$ cat src/rtl/mem_block_mover.sv
`default_nettype none
// ============================================================================
// Module      : mem_block_mover
// Description : Memory-port master that copies a block of words or fills a
//               region with a constant, and keeps a wrapping sum of every word
//               it writes.
// Revision    : 1.0 - initial release
// ============================================================================
module mem_block_mover #(
   parameter int S  = 32,
   parameter int L  = 256,
   parameter int AW = $clog2(L)
) (
   input  logic          clk,
   input  logic          rst,
   input  logic          start,
   input  logic          mode,
   input  logic [AW-1:0] src,
   input  logic [AW-1:0] dst,
   input  logic [AW:0]   len,
   input  logic [S-1:0]  fill_val,
   output logic          busy,
   output logic          done,
   output logic [S-1:0]  sum,
   output logic [AW-1:0] mem_a,
   output logic [S-1:0]  mem_wdata,
   input  logic [S-1:0]  mem_rdata,
   output logic          mem_read,
   output logic          mem_write
);

   typedef enum logic [2:0] {
      ST_IDLE  = 3'd0,
      ST_READ  = 3'd1,
      ST_WRITE = 3'd2,
      ST_FILL  = 3'd3,
      ST_DONE  = 3'd4
   } state_t;

   state_t        state_q, state_d;
   logic [AW-1:0] src_q, src_d;
   logic [AW-1:0] dst_q, dst_d;
   logic [AW:0]   len_q, len_d;
   logic [S-1:0]  fill_q, fill_d;
   logic [AW-1:0] idx_q, idx_d;
   logic [S-1:0]  buf_q, buf_d;
   logic [S-1:0]  sum_q, sum_d;
   logic          rd_en, wr_en;
   logic [AW:0]   idx_inc;

   // Widened by one bit so the last-word test works when len equals L.
   assign idx_inc = {1'b0, idx_q} + {{AW{1'b0}}, 1'b1};

   always_comb begin
      state_d   = state_q;
      src_d     = src_q;
      dst_d     = dst_q;
      len_d     = len_q;
      fill_d    = fill_q;
      idx_d     = idx_q;
      buf_d     = buf_q;
      sum_d     = sum_q;
      rd_en     = 1'b0;
      wr_en     = 1'b0;
      mem_a     = '0;
      mem_wdata = '0;
      case (state_q)
         ST_IDLE: begin
            if (start) begin
               src_d  = src;
               dst_d  = dst;
               len_d  = len;
               fill_d = fill_val;
               sum_d  = '0;
               idx_d  = '0;
               if (len == '0)
                  state_d = ST_DONE;
               else if (mode)
                  state_d = ST_FILL;
               else
                  state_d = ST_READ;
            end
         end
         ST_READ: begin
            mem_a   = src_q + idx_q;
            rd_en   = 1'b1;
            buf_d   = mem_rdata;
            state_d = ST_WRITE;
         end
         ST_WRITE: begin
            mem_a     = dst_q + idx_q;
            mem_wdata = buf_q;
            wr_en     = 1'b1;
            sum_d     = sum_q + buf_q;
            idx_d     = idx_inc[AW-1:0];
            state_d   = (idx_inc == len_q) ? ST_DONE : ST_READ;
         end
         ST_FILL: begin
            mem_a     = dst_q + idx_q;
            mem_wdata = fill_q;
            wr_en     = 1'b1;
            sum_d     = sum_q + fill_q;
            idx_d     = idx_inc[AW-1:0];
            state_d   = (idx_inc == len_q) ? ST_DONE : ST_FILL;
         end
         ST_DONE: begin
            state_d = ST_IDLE;
         end
         default: begin
            state_d = ST_IDLE;
         end
      endcase
   end

   always_ff @(posedge clk) begin
      if (rst) begin
         state_q <= ST_IDLE;
         src_q   <= '0;
         dst_q   <= '0;
         len_q   <= '0;
         fill_q  <= '0;
         idx_q   <= '0;
         buf_q   <= '0;
         sum_q   <= '0;
      end else begin
         state_q <= state_d;
         src_q   <= src_d;
         dst_q   <= dst_d;
         len_q   <= len_d;
         fill_q  <= fill_d;
         idx_q   <= idx_d;
         buf_q   <= buf_d;
         sum_q   <= sum_d;
      end
   end

   // Strobes are masked by reset so an in-flight transfer cannot commit a write.
   assign mem_read  = rd_en & ~rst;
   assign mem_write = wr_en & ~rst;
   assign busy      = (state_q == ST_READ) || (state_q == ST_WRITE) || (state_q == ST_FILL);
   assign done      = (state_q == ST_DONE);
   assign sum       = sum_q;

endmodule
`default_nettype wire

$ cat config.mk
export PLATFORM = asap7
export DESIGN_NAME = mem_block_mover
export DESIGN_NICKNAME = d
export VERILOG_FILES = /design/src/rtl/mem_block_mover.sv
export SDC_FILE = /design/constraint.sdc
export NUM_CORES = 1
export LEC_CHECK = 0
export BUFFER_PORTS_ARGS = -buffer_cell BUFx4_ASAP7_75t_R
export CAP_MARGIN = 30
export CORE_MARGIN = 0.5
export CORE_UTILIZATION = 54
export CORNER = WC
export CTS_CLUSTER_SIZE = 10
export DETAILED_ROUTE_END_ITERATION = 6
export PLACE_DENSITY = 0.82
export SLEW_MARGIN = 20
export SYNTH_ARGS = -nofsm -noshare
export SYNTH_HDL_FRONTEND = slang
export SYNTH_SLANG_ARGS = --single-unit
export TNS_END_PERCENT = 5
$ cat constraint.sdc
# times in ps, capacitances in fF
create_clock -name clk -period 840 [get_ports clk]
set_input_delay 84 -clock clk [delete_from_list [all_inputs] [get_ports clk]]
set_output_delay 84 -clock clk [all_outputs]
set_load 2 [all_outputs]
---- Word-level counts from Yosys, hierarchy flattened ----
Cells that the tools add are included.
storage, ports and cells
  register bits ........................... 132
  input port bits ......................... 93
  output and inout bits ................... 76
  word-level logic and storage cells ...... 46
operators by class
  $add $sub $neg .......................... 5
  equal/unequal tests ..................... 6
  multiplexer cells ....................... 14
  bitwise operators ....................... 3
  reductions and logical operators ........ 10
operator list
  kind                                                                   number
  32-bit case mux with 3 select lines                                    1
  32-bit adder                                                           2
  32-bit case mux with 2 select lines                                    1
  32-bit two-way mux                                                     1
  8-bit case mux with 2 select lines                                     2
  8-bit adder                                                            2
  3-bit two-way mux                                                      4
  3-bit case mux with 4 select lines                                     1
  8-bit by 1-bit adder with 9-bit output, second input constant          1
  9-bit equality test                                                    1
  9-bit logical NOT                                                      1
  8-bit two-way mux                                                      1
  3-bit by 2-bit equality test with 1-bit output, second input constant  2
  2-bit AND reduction                                                    3
  3-bit by 1-bit equality test with 1-bit output, second input constant  1
  3-bit equality test, second input constant                             1
  3-bit logical NOT                                                      1
  3-bit nonzero test                                                     1
  1-bit bitwise AND                                                      2
  1-bit logical OR                                                       2
  1-bit two-way mux                                                      2
  2-bit two-way mux                                                      1
  2-bit inequality test, second input constant                           1
  2-bit nonzero test                                                     1
  other kinds (2)                                                        2

---- Longest topological paths before layout ----
Gate-level depths: netlist (run 1).
  depth in word-level cells ............... 4
  gate-level depth with buffers ........... 20
  gate-level depth less buffers ........... 15

---- Worst setup path after synthesis (run 1) ----
OpenSTA, ideal clock, no wires.
  path type ............................... register to output
  start ................................... register state_q[1]
  end ..................................... output mem_a[7]
  arrival time ............................ 839.3 ps
  required time ........................... 756.0 ps
  slack ................................... -83.3 ps
  stages on the path, launching flop included .. 20
  path buffers ............................ 5
  cell sequence ........................... DFFHQNx1 > INVx1 > BUFx3 > BUFx3 > BUFx2 > OR3x1 > BUFx2 > AO21x1 > OR2x2 > BUFx2 > FAx1 > INVx1 > FAx1 > INVx1 > MAJx2 > MAJx2 > MAJx2 > MAJx2 > OR2x2 > AND3x1
on the way
  longest elaborated chain between the ends .. 3
  elaborated cells between the ends (all ways) .. 5
  those cells by class .................... eq/ne: 3; mux: 1; reduce/logical: 1
ends and longest elaborated chain
  element                                         line  source
  start: declaration                              40    state_t state_q, state_d;
  start signal: assignment                        126   state_q <= state_d;
  3-bit by 2-bit equality test with 1-bit output  67    case (state_q)
  2-bit OR reduction (no source line)             n/a
  8-bit case mux with 2 select lines *            67
  end: declaration                                25    output logic [AW-1:0] mem_a,
Every way passes the cells marked *; elsewhere a longest branch is shown, timed or not.

---- Worst setup path after layout (run 1) ----
Ends and elaborated chain as after synthesis.

==> metrics.txt, run 1 <==
starting DRC count in detailed routing 319; leading cell type in the layout, fill and taps excluded BUFx4; Wirelength per Cell approximately 2.5 µm; via count ~13000; # diodes 0; Tcrit/Tclk final 1.08; WP data arrival a little over 800 ps; number of global-route vias before repair 12200; RSZ-0062 raised after global routing true; grt ovf 0; footprint of the multi-input gates ~110 µm²; DRT Pass-1 Iters 4; Final TNS setup -207 ps; worst vdd ir 0.00159 V; Main synth FF type DFFHQNx1; Mapped Area roughly 170 µm²; DIE AREA 350 µm²; startpoint types register; CTS tree done; status finished with violations; Root Buffer BUFx4; DRC viols 0; Synth area leader DFFHQNx1; Leakage Power around 2600 nW; Slew Limit Fails 0; synthesis warning total 1; register bit total from synthesis approximately 130; Die H 18.7 µm; Starting Density 0.546; reg-to-reg slack, setup between 15 and 20 ps; CTS Hold Bufs 0; Crit path top cell by count MAJx2; Reg clk slew, reported paths around 24 ps; Worst Tran Pin Value about 250 ps; DR vias/cell 8.41; # port buffers about 170; growth of design area from synthesis to finish 8.25%; synth unique cells 41; drt total wl between 3 and 4 mm; layout cell share with drive strength beyond 1 0.484; hold slack 11.9 ps; Final Hold Viols 0; MaxCap Viol Count 0; clock skew 14.0 ps; Setup Viol. Count Final 4; FF+latch area just under 40 µm²; Reg2Reg Depth 13; I/O pins between 150 and 200; PwrDens between 3000 and 4000 mW/mm²; largest net degree at the start of global routing 82; final instance area 183 µm²; Total Routing Usage GR 0.137; later-pin clock latency in the skew report 131 ps; core area ~310 µm²; Min-Delay Endpoint sum[25]; ys async rst share 0; net count after synthesis roughly 1500; largest cells by area after synthesis DFFHQNx1 23%, BUFx2 9.5%, OA211x2 9.5%; Post-Syn Instances between 1000 and 1500; Layout Utilization 0.591; Hold Path Origin rst; Clock Sinks 132; Rel. slew slack 0.217; FF-to-FF End sum[17]; crit-path cells AND3x4 -> AND2x4 -> AO21x1 -> OR2x2 -> FAx1 -> INVx1 -> FAx1 -> INVx1 -> MAJx2 -> MAJx2 -> MAJx2 -> MAJx2 -> OR2x2 -> AND3x2 -> BUFx6f; commonest cells after routing, fill and taps aside 167 x BUFx4, 138 x OA211x2, 129 x DFFHQNx1, 127 x NAND2x1, 97 x INVx1; reg-to-reg critical path startpoint state_q[1]; Inserted Clock Buffers 17; CP Data Required Time roughly 760 ps; Avg Cell Area, Syn between 0.1 and 0.15 µm²; Tmin final 909 ps; Placement Cell Area between 150 and 200 µm²; critical setup path kind reg2out; # rows 65; Peak Freq approximately 1100 MHz; fill count between 1500 and 2000; Total Nets Final between 1500 and 2000; Worst Hold Depth 2; Die W approximately 19 µm; Worst setup EP type primary output; post-DP HPWL between 2 and 3 mm; H-tree depth 4; HP Class in2reg; Routability Congestion 0.621; Overall Power roughly 0.67 mW; Crit-path slowest cell DFFHQNx3; first-pass GRT wire length 6.10 mm; failing checks negative setup slack; crit-path max FO 3; slowest stage delay, CP 116 ps; post-synth top area share 0.228; Bufs on Longest Clock Path 2; register area share after synthesis 0.228; Worst Slack Setup Final -69.3 ps; Antenna Nets Post-Route 0
cell usage after synthesis (all sizes together) (27+ instances only):
cell and number:
OR2 75, OA21 67, OR4 39, NAND2 127
DFFHQN 132, NOR2 48, AND5 27, OA211 138
INV 101, AND3 29, AO21 62, BUF 236
OR3 68, AND2 56, AND4 35, OA31 31
repair_timing:
item | in CTS | in global routing
pin swaps | 8 | 1
endpoints found under the setup margin | 4 | 10
setup buffers | 7 | 0
resized for setup | 12 | 2
area by class of cell:
| type | count | share of cell area |
|---|---|---|
| inverter | 101 | 0.0248 |
| sequential | 132 | 0.211 |
| multi-input combinational | 982 | 0.594 |
| clock buffer | 25 | 0.0279 |
| tap | 130 | 0.0207 |
| clock inverter | 7 | 0.00350 |
| timing repair buffer | 219 | 0.119 |
kinds of logic (layout without fill, tap and decap cells):
logic type	after synthesis	count (layout)	synth area share
buf+inv	337	352	0.131
simple gates	537	537	0.298
fa+ha+maj	26	26	0.0219
flops	132	132	0.228
xor+xnor	37	37	0.0352
compound gates	382	382	0.287
state kept, by name (all words and copies together) (netlist names):
register  cells
src_q         8
state_q       3
buf_q        32
dst_q         8
len_q         9
fill_q       32
sum          32
idx_q         8
through the flow:
| stage | setup WS [ps] | instances |
|---|---|---|
| global route | -101 | 1596 |
| CTS | -65.1 | 1596 |
| detailed placement | 36.4 | 1557 |
| finish | -69.3 | 1596 |
| global placement | 44.8 | 1557 |
| floorplan | -39.1 | 1451 |
per-layer routing:
metal	vias up	wire length, µm	global-route usage
M5	2	100	0.0282
M7	-	0	0
M2	7182	1370	0.317
M6	0	1	0
M3	1034	1970	0.280
M4	151	523	0.0398
M1	5057	-	-
worst max path at each step:
stage	start	endpoint	slack (ps)
final	state_q[1]	mem_a[7]	-69
after global routing	state_q[1]	mem_a[7]	-101
after CTS	state_q[2]	mem_a[7]	-65
after detailed placement	state_q[1]	sum[17]	36
after global placement	state_q[1]	sum[17]	45
after floorplan	state_q[1]	mem_a[7]	-39
report_power, final:
group          leakage [nW]  internal, mW  total, mW  switching, mW
clock                   116         0.103      0.168         0.0650
combinational          2080         0.142      0.291          0.147
sequential              359         0.183      0.207         0.0241
total                  2560         0.428      0.667          0.236
critical path: cells and delay by family, from the launching register on:
family	cells	cell delay, ps
and+or+nand+nor	5	194
buffers and inverters	3	99
DFF	1	116
AOI/OAI and AO/OA	1	36
adders and majority gates	6	252
No activity file was read; power rests on OpenSTA's default activity.
==> inputs of run 2 (changes only) <==
clock period = 825 ps   (was 840 ps; I/O delays follow)
==> run 2 against run 1 <==
Against the previous run:
- the run still ends with negative setup slack unresolved
- non-clock buffer count is 8 higher
- combinational power is 3% higher
- wire length is 1.2% higher
- clock-buffer cell count stayed put
- via count is 1.2% higher
- critical path depth stayed put
- clock skew is 5.4 ps lower
- register-to-register slack better by 3 ps
- cell area is 0.46% higher
- sequential cell count stayed put
- critical path type unchanged
- critical endpoint is now mem_a[6]
==> metrics.txt, run 2 (synthesis gave the netlist of run 1 again) <==
Net Switching about 0.24 mW; RSZ-0062 raised after global routing true; DRC viols 0; Worst Slack Setup Final -73.5 ps; # rows 65; growth of design area from synthesis to finish 8.75%; MaxCap Viol Count 0; commonest cells after routing, fill and taps aside 167 x BUFx4, 138 x OA211x2, 129 x DFFHQNx1, 127 x NAND2x1, 97 x INVx1; Hold Path Origin rst; Worst setup EP type primary output; DRT Pass-1 Iters 4; Worst Tran Pin Value roughly 250 ps; worst path buffer plus inverter count 4; Total Nets Final about 1600; total stage count of the critical path 15; status finished with violations; grt ovf 0; leading cell type in the layout, fill and taps excluded BUFx4; Int Power about 0.44 mW; DR vias/cell roughly 8.5; Root Buffer BUFx4; crit-path max FO 3; FF-to-FF End sum[17]; CTS Hold Bufs 0; Slew Limit Fails 0; Leakage Power ~2600 nW; Peak Freq roughly 1100 MHz; Tmin final 899 ps; layout cell share with drive strength beyond 1 0.487; Comb power frac 0.437; Bufs on Longest Clock Path 2; Crit-path slowest cell DFFHQNx3; sw frac 0.352; via count approximately 14000; Worst Hold Depth 2; Rel. slew slack 0.220; Wirelength per Cell 2.50 µm; Routability Congestion ~0.64; H-tree depth 4; non-filler cells, final 1604; first-pass GRT wire length just over 6 mm; clock skew approximately 8.6 ps; critical path launch point state_q[1]; proportion of power drawn by the clock network 0.256; I/O pins between 150 and 200; reg-to-reg critical path startpoint state_q[0]; dpl ws 23.9 ps; critical setup path kind reg2out; WP data arrival 816 ps; post-DP HPWL roughly 2.9 mm; drt total wl 4.01 mm; failing checks negative setup slack; worst vdd ir between 0.0015 and 0.002 V; # port buffers around 170; # diodes 0; largest net degree at the start of global routing 82; core area around 310 µm²; hold slack 7.61 ps; crit-path cells AND3x4 -> AND2x4 -> AO21x1 -> OR2x2 -> FAx1 -> INVx1 -> FAx1 -> INVx1 -> FAx1 -> INVx1 -> MAJx2 -> MAJx2 -> XNOR2x2 -> AND2x4 -> BUFx6f; Total Routing Usage GR 0.139; Die W around 19 µm; Setup Viol. Count Final 4; starting DRC count in detailed routing 361; reg-to-reg slack, setup between 20 and 25 ps; CP Data Required Time around 740 ps; Inserted Clock Buffers 17; Final TNS setup -221 ps; Reg2Reg Depth 12; slowest stage delay, CP between 100 and 150 ps; CTS tree done; Placed Cells between 1500 and 2000; DIE AREA between 300 and 400 µm²; Tcrit/Tclk final 1.09; Min-Delay Endpoint sum[25]; Die H approximately 19 µm; Clock Sinks around 130; HP Class in2reg; later-pin clock latency in the skew report around 130 ps; Reg power frac 0.308; Reg clk slew, reported paths between 20 and 25 ps; Starting Density 0.546; crit-path leading delay family adder cells; number of global-route vias before repair 12300; Layout Utilization 0.594; startpoint types register; Antenna Nets Post-Route 0; Final Hold Viols 0; PwrDens between 3000 and 4000 mW/mm²
==> run 2: changes by cell type in the layout (fill, tap and decap cells not counted), sizes merged <==
cell,previous run,this run
BUF,244,252
==> run 2: layout make-up <==
| type | count | area (µm²) |
|---|---|---|
| clock inverter | 7 | 0.612 |
| multi-input combinational | 982 | 109 |
| inverter | 101 | 4.53 |
| fill | 1511 | 126 |
| clock buffer | 25 | 5.34 |
| timing repair buffer | 227 | 22.3 |
| tap | 130 | 3.79 |
| sequential | 132 | 38.6 |
==> run 2: worst max-delay path by stage <==
stage	to	slack (ps)
final	mem_a[6]	-74
after global routing	mem_a[6]	-107
after CTS	mem_a[7]	-78
after detailed placement	sum[17]	24
after global placement	sum[17]	29
after floorplan	mem_a[7]	-53
==> run 2: stage by stage <==
step           area, µm²  power, mW
3_3_place_gp         177      0.506
3_5_place_dp         177      0.509
5_1_grt              184      0.705
4_1_cts              184      0.683
6_report             184      0.687
2_1_floorplan        169      0.475
==> run 2: power groups by stage <==
stage / logic (mW) / clock network, mW / registers (mW)
after floorplan: 0.266 / 0 / 0.209
after global placement: 0.291 / 0 / 0.216
after detailed placement: 0.293 / 0 / 0.216
after CTS: 0.296 / 0.176 / 0.211
after global routing: 0.311 / 0.181 / 0.213
final: 0.300 / 0.176 / 0.211
==> run 2: routing by layer <==
metal  vias up  share of wire  global-route usage  wire, µm
M6           0              0                   0         0
M2        7344           0.35               0.317      1400
M5           0          0.021              0.0262        83
M7           -              0                   0         0
M4         144           0.13              0.0392       502
M3        1029           0.50               0.288      2020
M1        5072              -                   -         -
==> run 2: repair_timing <==
item,CTS,global route
setup buffers,3,1
pin swaps,7,3
resized for setup,10,6
setup endpoints to repair,4,12
